File: src/rtl/instr_queue_pkg.sv
// Shared widths, constants and fetch FSM encodings for the instruction queue.
package instr_queue_pkg;
  localparam int PcLength    = 32;
  localparam int InstrLength = 32;
  localparam logic True  = 1'b1;
  localparam logic False = 1'b0;
  localparam logic [6:0] JalOpcode = 7'b1101111;

  typedef enum logic [1:0] {
    IDLE    = 2'd0,
    WAIT    = 2'd1,
    DISCARD = 2'd2
  } fetch_state_e;

  // JAL target: pc + sign-extended J-immediate.
  function automatic logic [PcLength-1:0] jal_target(input logic [PcLength-1:0] pc,
                                                     input logic [InstrLength-1:0] instr);
    logic [20:0] imm;
    imm = {instr[31], instr[19:12], instr[20], instr[30:21], 1'b0};
    return pc + {{(PcLength-21){imm[20]}}, imm};
  endfunction
endpackage

File: src/rtl/instr_queue_if.sv
// Fetch-side bus: memory request/response, decoder head view, and ROB redirect.
interface instr_queue_if;
  import instr_queue_pkg::*;

  // Handshakes: is_fetch_to_mem/addr_to_mem stay asserted until the one-cycle
  // is_done_from_mem strobe (instr_from_mem valid with it); the decoder takes
  // the head in any cycle where !is_empty_to_dc && !is_stall_from_dispatch.
  logic                   is_stall_from_dispatch;
  logic                   is_jump_from_rob;
  logic [PcLength-1:0]    pc_jump_from_rob;
  logic                   is_fetch_to_mem;
  logic [PcLength-1:0]    addr_to_mem;
  logic                   is_done_from_mem;
  logic [InstrLength-1:0] instr_from_mem;
  logic                   is_empty_to_dc;
  logic [PcLength-1:0]    pc_to_dc;
  logic [InstrLength-1:0] instr_to_dc;

  modport master (
    input  is_stall_from_dispatch, is_jump_from_rob, pc_jump_from_rob,
    input  is_done_from_mem, instr_from_mem,
    output is_fetch_to_mem, addr_to_mem,
    output is_empty_to_dc, pc_to_dc, instr_to_dc
  );

  modport slave (
    output is_stall_from_dispatch, is_jump_from_rob, pc_jump_from_rob,
    output is_done_from_mem, instr_from_mem,
    input  is_fetch_to_mem, addr_to_mem,
    input  is_empty_to_dc, pc_to_dc, instr_to_dc
  );
endinterface

File: src/rtl/instr_queue_fifo.sv
// Circular buffer of {pc, instr} pairs with flush; head view reads 0 when empty.
module instr_fifo
  import instr_queue_pkg::*;
#(
  parameter int Depth      = 16,
  parameter int AddrLength = 4
) (
  input  logic                   clk,
  input  logic                   rst,
  input  logic                   push,
  input  logic                   pop,
  input  logic                   flush,
  input  logic [PcLength-1:0]    push_pc,
  input  logic [InstrLength-1:0] push_instr,
  output logic [PcLength-1:0]    head_pc,
  output logic [InstrLength-1:0] head_instr,
  output logic                   full,
  output logic                   empty
);
  localparam logic [AddrLength:0] DepthCount = (AddrLength+1)'(Depth);

  logic [PcLength-1:0]    pc_mem    [Depth];
  logic [InstrLength-1:0] instr_mem [Depth];
  logic [AddrLength-1:0]  head;
  logic [AddrLength-1:0]  tail;
  logic [AddrLength:0]    count;

  assign empty      = (count == '0);
  assign full       = (count == DepthCount);
  assign head_pc    = empty ? '0 : pc_mem[head];
  assign head_instr = empty ? '0 : instr_mem[head];

  always_ff @(posedge clk) begin
    if (rst || flush) begin
      head  <= '0;
      tail  <= '0;
      count <= '0;
    end else begin
      // Pointers are exactly log2(Depth) wide, so increment wraps on its own.
      if (push) tail <= tail + 1'b1;
      if (pop)  head <= head + 1'b1;
      case ({push, pop})
        2'b10:   count <= count + 1'b1;
        2'b01:   count <= count - 1'b1;
        default: count <= count;
      endcase
    end
  end

  always_ff @(posedge clk) begin
    if (push && !flush && !rst) begin
      pc_mem[tail]    <= push_pc;
      instr_mem[tail] <= push_instr;
    end
  end
endmodule

File: src/rtl/instr_queue.sv
// Fetch PC, single-outstanding memory fetch FSM and decoder-facing queue.
// Define JAL_PREDICT_EN to redirect fetch to JAL targets as they are enqueued.
module instr_queue
  import instr_queue_pkg::*;
#(
  parameter int                  QueueDepth      = 16,
  parameter int                  QueueAddrLength = 4,
  parameter logic [PcLength-1:0] ResetPc         = 32'h0
) (
  input  logic                 clk,
  input  logic                 rst,
  input  logic                 rdy,
  instr_queue_if.master        bus,
  output fetch_state_e         fsm_state
);
  fetch_state_e        state_q, state_d;
  logic                req_q, req_d;
  logic [PcLength-1:0] addr_q, addr_d;
  logic [PcLength-1:0] fetch_pc_q, fetch_pc_d;
  logic [PcLength-1:0] next_pc;
  logic                jump, done, push, pop, flush;
  logic                full, empty;

  assign jump  = bus.is_jump_from_rob;
  assign done  = bus.is_done_from_mem;
  assign push  = rdy && (state_q == WAIT) && done && !jump;
  assign pop   = rdy && !empty && !bus.is_stall_from_dispatch && !jump;
  assign flush = rdy && jump;

`ifdef JAL_PREDICT_EN
  assign next_pc = (bus.instr_from_mem[6:0] == JalOpcode)
                   ? jal_target(fetch_pc_q, bus.instr_from_mem)
                   : fetch_pc_q + 32'd4;
`else
  assign next_pc = fetch_pc_q + 32'd4;
`endif

  always_comb begin
    state_d    = state_q;
    req_d      = req_q;
    addr_d     = addr_q;
    fetch_pc_d = fetch_pc_q;
    if (push) fetch_pc_d = next_pc;
    if (jump) fetch_pc_d = bus.pc_jump_from_rob;
    case (state_q)
      IDLE: begin
        if (!jump && !full) begin
          state_d = WAIT;
          req_d   = True;
          addr_d  = fetch_pc_q;
        end
      end
      WAIT: begin
        // A jump with the response already here has nothing left to discard.
        if (jump) begin
          req_d   = False;
          state_d = done ? IDLE : DISCARD;
        end else if (done) begin
          req_d   = False;
          state_d = IDLE;
        end
      end
      DISCARD: begin
        req_d = False;
        if (done) state_d = IDLE;
      end
      default: begin
        req_d   = False;
        state_d = IDLE;
      end
    endcase
  end

  always_ff @(posedge clk) begin
    if (rst) begin
      state_q    <= IDLE;
      req_q      <= False;
      addr_q     <= '0;
      fetch_pc_q <= ResetPc;
    end else if (rdy) begin
      state_q    <= state_d;
      req_q      <= req_d;
      addr_q     <= addr_d;
      fetch_pc_q <= fetch_pc_d;
    end
  end

  instr_fifo #(
    .Depth      (QueueDepth),
    .AddrLength (QueueAddrLength)
  ) u_fifo (
    .clk        (clk),
    .rst        (rst),
    .push       (push),
    .pop        (pop),
    .flush      (flush),
    .push_pc    (fetch_pc_q),
    .push_instr (bus.instr_from_mem),
    .head_pc    (bus.pc_to_dc),
    .head_instr (bus.instr_to_dc),
    .full       (full),
    .empty      (empty)
  );

  assign bus.is_fetch_to_mem = req_q;
  assign bus.addr_to_mem     = addr_q;
  assign bus.is_empty_to_dc  = empty;
  assign fsm_state           = state_q;
endmodule

File: src/flat_wrapper.sv
// flat-port wrapper written by rule: the top's interface ports become plain ports
module instr_queue_flat import instr_queue_pkg::*;
#(
  parameter int                  QueueDepth      = 16,
  parameter int                  QueueAddrLength = 4,
  parameter logic [PcLength-1:0] ResetPc         = 32'h0
)
  (clk, rst, rdy, fsm_state, bus_is_stall_from_dispatch, bus_is_jump_from_rob, bus_pc_jump_from_rob, bus_is_done_from_mem, bus_instr_from_mem, bus_is_fetch_to_mem, bus_addr_to_mem, bus_is_empty_to_dc, bus_pc_to_dc, bus_instr_to_dc);
  instr_queue_if bus_i ();
  input  logic clk;
  input  logic rst;
  input  logic rdy;
  output fetch_state_e fsm_state;
  input wire logic [$bits(bus_i.is_stall_from_dispatch)-1:0] bus_is_stall_from_dispatch;
  input wire logic [$bits(bus_i.is_jump_from_rob)-1:0] bus_is_jump_from_rob;
  input wire logic [$bits(bus_i.pc_jump_from_rob)-1:0] bus_pc_jump_from_rob;
  input wire logic [$bits(bus_i.is_done_from_mem)-1:0] bus_is_done_from_mem;
  input wire logic [$bits(bus_i.instr_from_mem)-1:0] bus_instr_from_mem;
  output wire logic [$bits(bus_i.is_fetch_to_mem)-1:0] bus_is_fetch_to_mem;
  output wire logic [$bits(bus_i.addr_to_mem)-1:0] bus_addr_to_mem;
  output wire logic [$bits(bus_i.is_empty_to_dc)-1:0] bus_is_empty_to_dc;
  output wire logic [$bits(bus_i.pc_to_dc)-1:0] bus_pc_to_dc;
  output wire logic [$bits(bus_i.instr_to_dc)-1:0] bus_instr_to_dc;
  assign bus_i.is_stall_from_dispatch = bus_is_stall_from_dispatch;
  assign bus_i.is_jump_from_rob = bus_is_jump_from_rob;
  assign bus_i.pc_jump_from_rob = bus_pc_jump_from_rob;
  assign bus_i.is_done_from_mem = bus_is_done_from_mem;
  assign bus_i.instr_from_mem = bus_instr_from_mem;
  assign bus_is_fetch_to_mem = bus_i.is_fetch_to_mem;
  assign bus_addr_to_mem = bus_i.addr_to_mem;
  assign bus_is_empty_to_dc = bus_i.is_empty_to_dc;
  assign bus_pc_to_dc = bus_i.pc_to_dc;
  assign bus_instr_to_dc = bus_i.instr_to_dc;
  instr_queue #(.QueueDepth(QueueDepth), .QueueAddrLength(QueueAddrLength), .ResetPc(ResetPc)) u_core (.clk(clk), .rst(rst), .rdy(rdy), .bus(bus_i), .fsm_state(fsm_state));
endmodule
File: config.mk
export PLATFORM = asap7
export DESIGN_NAME = instr_queue_flat
export DESIGN_NICKNAME = d
export VERILOG_FILES = /design/src/rtl/instr_queue_pkg.sv /design/src/rtl/instr_queue_if.sv /design/src/rtl/instr_queue_fifo.sv /design/src/rtl/instr_queue.sv /design/src/flat_wrapper.sv
export SDC_FILE = /design/constraint.sdc
export NUM_CORES = 1
export LEC_CHECK = 0
export ABC_AREA = 1
export BUFFER_PORTS_ARGS = -buffer_cell BUFx2_ASAP7_75t_R
export CAP_MARGIN = 20
export CORE_ASPECT_RATIO = 1.75
export CORE_MARGIN = 0.5
export CORE_UTILIZATION = 50
export CORNER = TC
export DETAILED_ROUTE_END_ITERATION = 8
export GPL_TIMING_DRIVEN = 0
export PLACE_DENSITY = 0.72
export SYNTH_ARGS = -nofsm -noshare
export SYNTH_HDL_FRONTEND = slang
export SYNTH_HIERARCHICAL = 1
export SYNTH_MINIMUM_KEEP_SIZE = 0
export SYNTH_SLANG_ARGS = --single-unit
export TNS_END_PERCENT = 30
File: constraint.sdc
# times in ps, capacitances in fF
create_clock -name clk -period 850 [get_ports clk]
set_input_delay 85 -clock clk [delete_from_list [all_inputs] [get_ports clk]]
set_output_delay 85 -clock clk [all_outputs]
set_load 2 [all_outputs]
==> summary.md, run 1 <==
| Metric | Value |
|---|---|
| Status | `finished clean` |
| PD cells | `between 3000 and 4000 nW/um^2` |
| Multi-input gate area | `403 sq um` |
| Vias per inst | `8.27` |
| Number of setup violations in the final report | `0` |
| Most common cell after layout, fill and taps aside | `DFFHQNx1` |
| Die width | `31.3 microns` |
| Mean Syn Cell Area | `0.133 sq um` |
| Worst min-delay path category | `primary input to register` |
| WL M4 | `~1.9 mm` |
| Post-CTS Setup Repair Bufs | `0` |
| Max VDD drop | `2.56 mV` |
| CTS max path bufs | `3` |
| Fmax | `1.92 GHz` |
| Initial Util | `50.2%` |
| Slew Limit Fails | `0` |
| Pleak | `928 nW` |
| Clk_skew | `roughly 11 ps` |
| H-Tree Depth | `2` |
| Largest net degree at the start of global routing | `27` |
| Post-synth net total | `6089` |
| Yosys warnings | `34` |
| Final GP Congestion | `0.610` |
| Layout cell share with drive strength beyond 1 | `19.9%` |
| M3 WL | `approximately 13 mm` |
| Routed Antenna Nets | `0` |
| NumNets Final | `6282` |
| RSZ-0062 raised after global routing | `false` |
| Total GRT Usage | `approximately 16%` |
| Crit path time final | `521 ps` |
| Crit path DAT | `436 ps` |
| CTS Root Cell | `BUFx16f` |
| DR pass1 iterations | `5` |
| Buffers added on ports | `roughly 140` |
| CTS tree | `built` |
| Gr ovfl total | `0` |
| Sequential share of the synthesized area | `40.3%` |
| Core box area | `1600 sq um` |
| Synth async-reset ratio | `0%` |
| Fill cells | `8234` |
| M2 Use GR | `31.7%` |
| # DRC | `0` |
| Die area | `1690 sq um` |
| Clock network fraction of total power | `41.0%` |
| Max-cap violations | `0` |
| Clk sinks | `1108` |
| Number of synthesized register bits | `1108` |
| Dominant synthesized flop cell | `DFFHQNx1` |
| Wire length on M2 | `7.30 mm` |
| Final hold violation count | `0` |
| First-pass GRT wire length | `roughly 32 mm` |
| Place WS | `389 ps` |
| Area grow syn2layout | `6.81%` |
| Fin Hold WS | `about 14 ps` |
| Worst rel slew slack | `52.0%` |
| Most frequent cells in the layout | `1108 x DFFHQNx1, 1079 x AO21x1, 926 x NOR2x1` |
| P_sw | `0.751 mW` |
| Logic pwr share | `~8.7%` |
| Vias | `55800` |
| # IOs | `170` |
| M4 usage in global routing | `2.54%` |
| Chip height | `54.0 microns` |
| Initial DRC Count | `~880` |
| Internal power | `2.48 mW` |
| Clock Latency Late Sink | `96 ps` |
| Crit. End Element | `primary output` |
| Mapped Area | `between 800 and 900 sq um` |
| Crit share post-route | `~61%` |
| Post-route setup slack | `approximately 330 ps` |
| Vias in the first global route | `49500` |
| Worst setup SP type | `register` |
| Worst-path clk slew | `18 ps` |
| Number of buffers created by CTS | `54` |
| Post-Route WL | `23.2 mm` |
| CP Data Required Time | `765 ps` |
| Total negative slack | `0 ps` |
| Cells after synthesis | `~6000` |
| Synth cell types | `38` |
| CP Max Fanout | `10` |
| Final Total Pwr | `3.23 mW` |
| CP Class | `register to primary output` |
| Row cnt | `196` |
| Ant diodes | `0` |
| Reg area | `323 sq um` |
| Switching Share | `23.2%` |
| WL/cell | `around 3.4 microns` |
| Setup slack, reg-to-reg | `416 ps` |
| Sequential power share | `50.3%` |
| Post-detail-place hpwl | `approximately 17 mm` |
| Slew @ Worst Pin | `154 ps` |
| M3 Usage GRT | `39.9%` |
| Gr busiest metal | `M3` |
-- synth_stat cells (all sizes together) (4+ instances only) --
cell type / number / share of area (%)
AO21: 1203 / 13
DFFHQN: 1108 / 40
NOR2: 930 / 10
BUF: 601 / 8.4
AOI21: 560 / 8.1
OAI21: 543 / 7.9
NAND2: 536 / 5.9
INV: 182 / 1.0
AND2: 156 / 1.8
OA21: 79 / 1.0
OAI22: 64 / 1.2
XOR2: 17 / 0.34
AND3: 10 / 0.11
NOR3: 8 / 0.16
AND4: 5 / 0.067
NAND3: 4 / 0.080
-- flip-flops by register name (all words and copies together), names as in the netlist, named ones only --
name and count:
u_core/u_fifo/instr_mem 512, u_core/u_fifo/tail 4, u_core/u_fifo/count 5, u_core/bus.addr_to_mem 32, u_core/u_fifo/head 4, u_core/fsm_state 2, u_core/bus.is_fetch_to_mem 1, u_core/u_fifo/pc_mem 512
u_core/fetch_pc_q 32
-- worst paths after layout --
check	from	cells past startpoint	to
max reg2reg	u_core/fsm_state[1]	12	u_core/u_fifo/pc_mem[12][21]
min	bus_pc_jump_from_rob[0]	2	u_core/fetch_pc_q[0]
min reg2reg	u_core/u_fifo/pc_mem[4][22]	1	u_core/u_fifo/pc_mem[4][22]
max	register	9	bus_instr_to_dc[4]
-- through the flow --
stage / cell area, sq um / cells / util, %
after floorplan: 802 / 6018 / -
after global placement: 826 / 6645 / 51.7
after detailed placement: 826 / 6645 / 51.7
after CTS: 856 / 6745 / 53.6
after global routing: 856 / 6745 / 53.6
final: 856 / 6745 / 53.6
-- critical path, stage by stage (launching register included) --
cell	delay, ps
DFFHQNx1	53
BUFx6f	26
INVx3	19
BUFx2	49
BUFx2	56
AO21x1	31
NAND2x1	12
OAI21x1	24
AOI21x1	18
BUFx2	27
-- power by group through the flow --
stage	Combinational [mW]	Clock, mW	Sequential [mW]
2_1_floorplan	0.214	0	1.68
3_3_place_gp	0.277	0	1.68
3_5_place_dp	0.279	0	1.68
4_1_cts	0.280	1.32	1.63
5_1_grt	0.291	1.36	1.62
6_report	0.281	1.32	1.63
-- timing repair --
action,CTS,global route
hold buffers,1,0
gates resized for setup,0,0
endpoints found under the hold margin,1,0
endpoints found under the setup margin,0,0
-- area by class of cell --
cell class / instances / share of cell area (%)
inverters: 182 / 0.965
repair buffers: 137 / 1.17
multi-input cells: 4127 / 47.1
clock inverters: 14 / 0.129
clock buffers: 85 / 3.41
well taps: 491 / 1.67
plain buffers: 601 / 7.82
flip-flops and latches: 1108 / 37.7
-- cells by family (layout without fill, tap and decap cells) --
family	after synthesis	in the layout	share of synthesized area, %
compound gates	2451	2451	31.6
simple gates	1657	1657	18.3
flops	1108	1108	40.3
buf+inv	783	1019	9.39
xor+xnor	18	18	0.360
fa+ha+maj	1	1	0.0255
-- routing by layer --
layer	part of all wire [%]	vias to the layer above
M6	0	0
M4	8.2	341
M2	31	31800
M3	57	3406
M1	-	20300
M5	2.9	0
M7	0	-
No activity file was read; power rests on OpenSTA's default activity.
==> inputs of run 2 (changes only) <==
Settings changed: ABC_AREA 1 to 0, PLACE_DENSITY 0.72 to 0.73.
Clock period 850 ps to 530 ps, I/O delays scaled along.
==> run 2 against run 1 <==
  * Clock skew shrank 0.11 ps
  * Worst hold slack lost 2.7 ps
  * Final cell count shrank 6.4%
  * Count of clock-buffer cells in the layout shrank 6
==> summary.md, run 2 <==
| Metric | Value |
|---|---|
| Status | `finished clean` |
| Yosys warnings | `34 (unchanged)` |
| Dominant synthesized flop cell | `DFFHQNx1` |
| Slew @ Worst Pin | `111 ps (-42.8 ps)` |
| Chip height | `51.2 microns (-5.1%)` |
| Synth top area share | `44.8% (+4.5 points)` |
| Buffers added on ports | `168 (+24%)` |
| Number of setup violations in the final report | `0 (unchanged)` |
| Mean Syn Cell Area | `0.131 sq um (-1.6%)` |
| Core box area | `1430 sq um (-11%)` |
| First-pass GRT wire length | `28.4 mm (-12%)` |
| CP Data Required Time | `477 ps (-288 ps)` |
| Pleak | `808 nW (-13%)` |
| Post-synthesis simple-gate area fraction | `21.7% (+3.3 points)` |
| Die width | `29.7 microns (-5.0%)` |
| Initial Util | `50.4% (+0.22 points)` |
| Initial DRC Count | `987 (+13%)` |
| Total GRT Usage | `15.4% (-0.85 points)` |
| Post-CTS Setup Repair Bufs | `0 (unchanged)` |
| # IOs | `170 (unchanged)` |
| Final hold violation count | `0 (unchanged)` |
| Post-route setup slack | `12.6 ps (-317 ps)` |
| Wire length on M2 | `6.36 mm (-13%)` |
| Post-detail-place hpwl | `14.7 mm (-14%)` |
| H-Tree Depth | `2 (unchanged)` |
| Slew Limit Fails | `0 (unchanged)` |
| Area grow syn2layout | `8.34%` |
| Worst-path clk slew | `20 ps (+3 ps)` |
| # DRC | `0 (unchanged)` |
| Layout cell share with drive strength beyond 1 | `26.6% (+6.7 points)` |
| Cells after synthesis | `5498 (-8.6%)` |
| Post_cts resized | `0 (unchanged)` |
| M3 WL | `11.2 mm (-16%)` |
| Final Total Pwr | `4.98 mW (+54%)` |
| Clock Latency Late Sink | `94 ps (-2 ps)` |
| Vias per inst | `8.17 (-1.1%)` |
| Vias | `51600 (-7.5%)` |
| WL/cell | `3.16 microns (-8.1%)` |
| Clk sinks | `1108 (unchanged)` |
| # hold bufs at CTS | `88 (+87)` |
| Adder-cell share of the synthesized area | `0.0283% (+0.0029 points)` |
| Largest family of logic cells by synthesized area | `compound AO/OA/AOI/OAI gates` |
| Sequential share of the synthesized area | `44.8% (+4.5 points)` |
| CTS max path bufs | `3 (unchanged)` |
| Dpl cells | `6129 (-7.8%)` |
| Crit path DAT | `464 ps (+29 ps)` |
| Post-Route WL | `20.0 mm (-14%)` |
| Die area | `1520 sq um (-9.9%)` |
| Mapped Area | `721 sq um (-10%)` |
| Final GP Congestion | `0.612 (+0.38%)` |
| Number of buffers created by CTS | `52 (-3.7%)` |
| Crit share post-route | `between 90% and 100%` |
| Place WS | `17.8 ps (-371 ps)` |
| Vias in the first global route | `46700 (-5.8%)` |
| Fmax | `roughly 1.9 GHz` |
| Fin Hold WS | `11.0 ps (-2.70 ps)` |
| Worst rel slew slack | `65.4% (+13 points)` |
| Most common cell in the netlist | `AO21x1` |
| Crit. End Element | `primary output` |
| Gr ovfl total | `0 (unchanged)` |
| CTS tree | `built` |
| Synth top area cells | `DFFHQNx1 45%, AO21x1 19%, NOR2x1 13%` |
| CP Max Fanout | `10 (unchanged)` |
| RSZ-0062 raised after global routing | `false` |
| Ant diodes | `0 (unchanged)` |
| CTS Root Cell | `BUFx16f` |
| Max-cap violations | `0 (unchanged)` |
| Clk_skew | `11.0 ps (-0.113 ps)` |
| DR pass1 iterations | `4 (-1)` |
| Compound-gate portion of the synthesized area | `27.0% (-4.6 points)` |
| Worst setup SP type | `register` |
| Post-synth top cells | `1581 x AO21x1, 1108 x DFFHQNx1, 1046 x NOR2x1` |
| Synth cell types | `39 (+2.6%)` |
| Largest net degree at the start of global routing | `29 (+7.4%)` |
| Row cnt | `185 (-5.6%)` |
| Synth async-reset ratio | `0% (unchanged)` |
| WL M4 | `1.76 mm (-7.1%)` |
| Most frequent cells in the layout | `1581 x AO21x1, 1108 x DFFHQNx1, 1046 x NOR2x1` |
| PD cells | `6380 nW/um^2 (+69%)` |
| Xor/xnor share of the synthesized area | `0.156% (-0.20 points)` |
| CP Class | `register to primary output` |
| Synth area leader | `DFFHQNx1` |
| NumNets Final | `5879 (-6.4%)` |
| Top flop regs | `u_core/u_fifo/instr_mem (512), u_core/u_fifo/pc_mem (512)` |
| Post-synth net total | `5569 (-8.5%)` |
| Crit path time final | `517 ps` |
| Max VDD drop | `3.48 mV (+36%)` |
| Final cell count without fillers | `6311 (-6.4%)` |
| Most common cell after layout, fill and taps aside | `AO21x1` |
| Worst min-delay path category | `primary input to register` |
| Total negative slack | `0 ps (unchanged)` |
| Routed Antenna Nets | `0 (unchanged)` |
| Number of synthesized register bits | `1108 (unchanged)` |
-- run 2: critical path, stage by stage, from the launching register on --
cell and delay, ps:
DFFHQNx1 73, AND2x2 35, BUFx3 33, BUFx2 51, OA211x2 54, AO21x1 23
AO221x1 33, OAI22x1 16, BUFx2 29
-- run 2: area by class of cell --
type / instances / area [sq um]
fillers: 7353 / 649
multi-input cells: 3784 / 352
flip-flops and latches: 1108 / 323
plain buffers: 510 / 41.3
clock buffers: 79 / 26.2
repair buffers: 256 / 18.7
well taps: 463 / 13.5
inverters: 96 / 4.33
clock inverters: 15 / 1.74
-- run 2: per-stage QoR --
stage | util [%] | area, sq um
2_1_floorplan | - | 721
5_1_grt | 54.6 | 781
3_5_place_dp | 52.2 | 746
4_1_cts | 54.6 | 781
3_3_place_gp | 52.2 | 746
6_report | 54.6 | 781
-- run 2: logic make-up after synthesis --
| family | Yosys count |
|---|---|
| AO/OA/AOI/OAI | 2004 |
| adder cells (fa/ha/maj) | 1 |
| buffers and inverters | 606 |
| flip-flops | 1108 |
| XOR/XNOR | 7 |
| AND/OR/NAND/NOR | 1772 |
-- run 2: routing by layer --
layer  global-route usage (%)  share of wire (%)
M5                       3.54                3.4
M3                       37.3                 56
M2                       30.1                 32
M6                     0.0288              0.015
M7                     0.0653              0.050
M4                       2.36                8.8
-- run 2: power by group --
group	switching, mW	internal [mW]
combinational	0.200	0.222
sequential	0.0395	2.55
clock	0.859	1.11
-- run 2: worst paths after layout --
path / endpoint / cells after the start / from / slack (ps)
min reg2reg: u_core/fetch_pc_q[2] / 1 / u_core/fetch_pc_q[2] / 69
min: u_core/bus.is_fetch_to_mem / 4 / bus_is_done_from_mem / 11
max reg2reg: u_core/u_fifo/instr_mem[1][5] / 12 / u_core/fsm_state[1] / 13
max: bus_pc_to_dc[0] / 8 / register / 13
==> inputs of run 3 (changes only) <==
Settings changed: CORE_ASPECT_RATIO 1.75 to default.
==> run 3 against run 2 <==
  * Routed wire length shrank 2.4%
  * Critical endpoint is now bus_pc_to_dc[11]
  * Final cell count shrank 0.52%
  * Largest cell class unchanged
  * Flip-flop and latch count unchanged
  * Sequential share of layout area is essentially flat
  * Worst hold slack worse by 3.1 ps
==> summary.md, run 3 (same netlist as run 2, synthesis figures left out) <==
| Metric | Value |
|---|---|
| Number of setup violations in the final report | `0 (unchanged)` |
| Die area | `1520 sq um (-0.19%)` |
| Finished Cell Area | `782 sq um (+0.10%)` |
| Largest net degree at the start of global routing | `26 (-10%)` |
| DR pass1 iterations | `4 (unchanged)` |
| Initial DRC Count | `1141 (+16%)` |
| Crit path DAT | `469 ps (+5 ps)` |
| Vias in the first global route | `45600 (-2.3%)` |
| Crit. End Element | `primary output` |
| Max VDD drop | `3.18 mV (-8.5%)` |
| CTS tree | `built` |
| # IOs | `170 (unchanged)` |
| Slew @ Worst Pin | `132 ps (+21.8 ps)` |
| Switching Share | `23.1% (+1.0 points)` |
| Hold_sp | `bus_instr_from_mem[5]` |
| Setup slack, reg-to-reg | `13 ps (about the same)` |
| Ant diodes | `0 (unchanged)` |
| Place WS | `29.7 ps (+11.9 ps)` |
| Row cnt | `140 (-24%)` |
| Vias | `51900 (+0.69%)` |
| H-Tree Depth | `2 (unchanged)` |
| RSZ-0062 raised after global routing | `true` |
| Worst rel slew slack | `58.6% (-6.8 points)` |
| Post-detail-place hpwl | `13.9 mm (-5.9%)` |
| Gr ovfl total | `0 (unchanged)` |
| Fin Hold WS | `7.83 ps (-3.13 ps)` |
| Layout cell share with drive strength beyond 1 | `27.6% (+0.98 points)` |
| WL/cell | `3.11 microns (-1.8%)` |
| Worst-path clk slew | `22 ps (about the same)` |
| Routed Antenna Nets | `0 (unchanged)` |
| Vias per inst | `8.27 (+1.2%)` |
| Worst Hold End | `u_core/u_fifo/instr_mem[1][5]` |
| P_sw | `1.14 mW (+3.6%)` |
| # DRC | `0 (unchanged)` |
| Die width | `39.0 microns (+31%)` |
| Number of buffers created by CTS | `58 (+12%)` |
| Post-Route WL | `19.5 mm (-2.4%)` |
| Post-route setup slack | `7.99 ps (-4.63 ps)` |
| Worst setup SP type | `register` |
| Final Total Pwr | `4.93 mW (-0.98%)` |
| PD cells | `6310 nW/um^2 (-1.1%)` |
| Top flop regs | `u_core/u_fifo/instr_mem (512), u_core/u_fifo/pc_mem (512)` |
| CP Data Required Time | `477 ps (about the same)` |
| Worst min-delay path category | `primary input to register` |
| Clock Latency Late Sink | `115 ps (+21 ps)` |
| Final hold violation count | `0 (unchanged)` |
| Buffers added on ports | `168 (unchanged)` |
| Final cell count without fillers | `6278 (-0.52%)` |
| Dpl cells | `6017 (-1.8%)` |
| Core box area | `1430 sq um (+0.23%)` |
| Most common cell after layout, fill and taps aside | `AO21x1` |
| Final GP Congestion | `0.602 (-1.7%)` |
| Final Core Density | `54.5% (-0.073 points)` |
| RR Startpoint | `u_core/fsm_state[1]` |
| NumNets Final | `5950 (+1.2%)` |
| Fmax | `1.92 GHz (-0.89%)` |
| CTS max path bufs | `3 (unchanged)` |
| CP Max Fanout | `10 (unchanged)` |
| Slew Limit Fails | `0 (unchanged)` |
| Status | `finished clean` |
| Chip height | `39.0 microns (-24%)` |
| Crit share post-route | `98.5% (+0.87 points)` |
| Worst r2r path cells | `13 (+1)` |
| FF-to-FF End | `u_core/u_fifo/instr_mem[0][27]` |
| Placed cell areas | `743 sq um (-0.44%)` |
| Area grow syn2layout | `8.45%` |
| Most frequent cells in the layout | `1581 x AO21x1, 1108 x DFFHQNx1, 1046 x NOR2x1` |
| Total GRT Usage | `14.9% (-0.45 points)` |
| CP Class | `register to primary output` |
| Internal power | `3.79 mW (-2.3%)` |
| Clk_skew | `15.4 ps (+4.36 ps)` |
| Initial Util | `50.3% (-0.12 points)` |
| Max-cap violations | `0 (unchanged)` |
| Logic pwr share | `8.8% (+0.3 points)` |
| Pleak | `811 nW (+0.45%)` |
| First-pass GRT wire length | `27.9 mm (-1.7%)` |
| Crit path time final | `522 ps (+4.63 ps)` |
| Sequential power share | `52.6% (+0.5 points)` |
| Total negative slack | `0 ps (unchanged)` |
| Clock network fraction of total power | `38.6% (-0.8 points)` |
| Clk sinks | `1108 (unchanged)` |
| Cells on Worst Hold Path | `4 (unchanged)` |
| CTS Root Cell | `BUFx8` |
-- run 3: power by group through the flow --
stage / clock network (mW) / registers (mW) / logic (mW)
after floorplan: 0 / 2.68 / 0.320
after global placement: 0 / 2.68 / 0.405
after detailed placement: 0 / 2.68 / 0.405
after CTS: 1.90 / 2.60 / 0.429
after global routing: 1.97 / 2.59 / 0.447
final: 1.91 / 2.59 / 0.433
-- run 3: how the worst max path moves through the flow --
stage                           startpoint                       endpoint  cells after the start
finish                            register               bus_pc_to_dc[11]                      9
global route        u_core/u_fifo/count[2]               bus_pc_to_dc[21]                      7
detailed placement                     rdy  u_core/u_fifo/instr_mem[1][6]                     13
floorplan                              rdy         u_core/u_fifo/count[2]                     16
CTS                               register                bus_pc_to_dc[3]                      9
global placement                       rdy  u_core/u_fifo/instr_mem[1][4]                     13
-- run 3: cell type report --
type	count	area [sq um]
fillers	7252	651
multi-input cells	3784	352
flip-flops and latches	1108	323
plain buffers	510	41.4
clock buffers	91	25.0
repair buffers	321	23.4
well taps	351	10.2
inverters	96	4.33
clock inverters	17	2.11
-- run 3: what timing repair did --
action / in CTS / in global routing
endpoints found under the hold margin: 350 / 0
resized for setup: 1 / 6
hold buffers: 153 / 0
setup buffers: 0 / 0
endpoints found under the setup margin: 1 / 22
-- run 3: per-layer routing --
metal  wire (microns)  vias to the layer above  global-route usage [%]
M2               6910                    28500                    34.8
M6                  0                        0                       0
M5                364                        2                    1.89
M1                  -                    19400                       -
M3               9690                     3754                    31.8
M4               2530                      273                    3.94
M7                  0                        -                       0
-- run 3: worst max-delay path: stages (launching register included) --
cell and delay, ps:
DFFHQNx1 54, BUFx6f 26, BUFx12f 30, BUFx3 40, BUFx2 46, AND2x2 26
AO21x1 21, AO221x1 33, OAI22x1 27, BUFx2 31
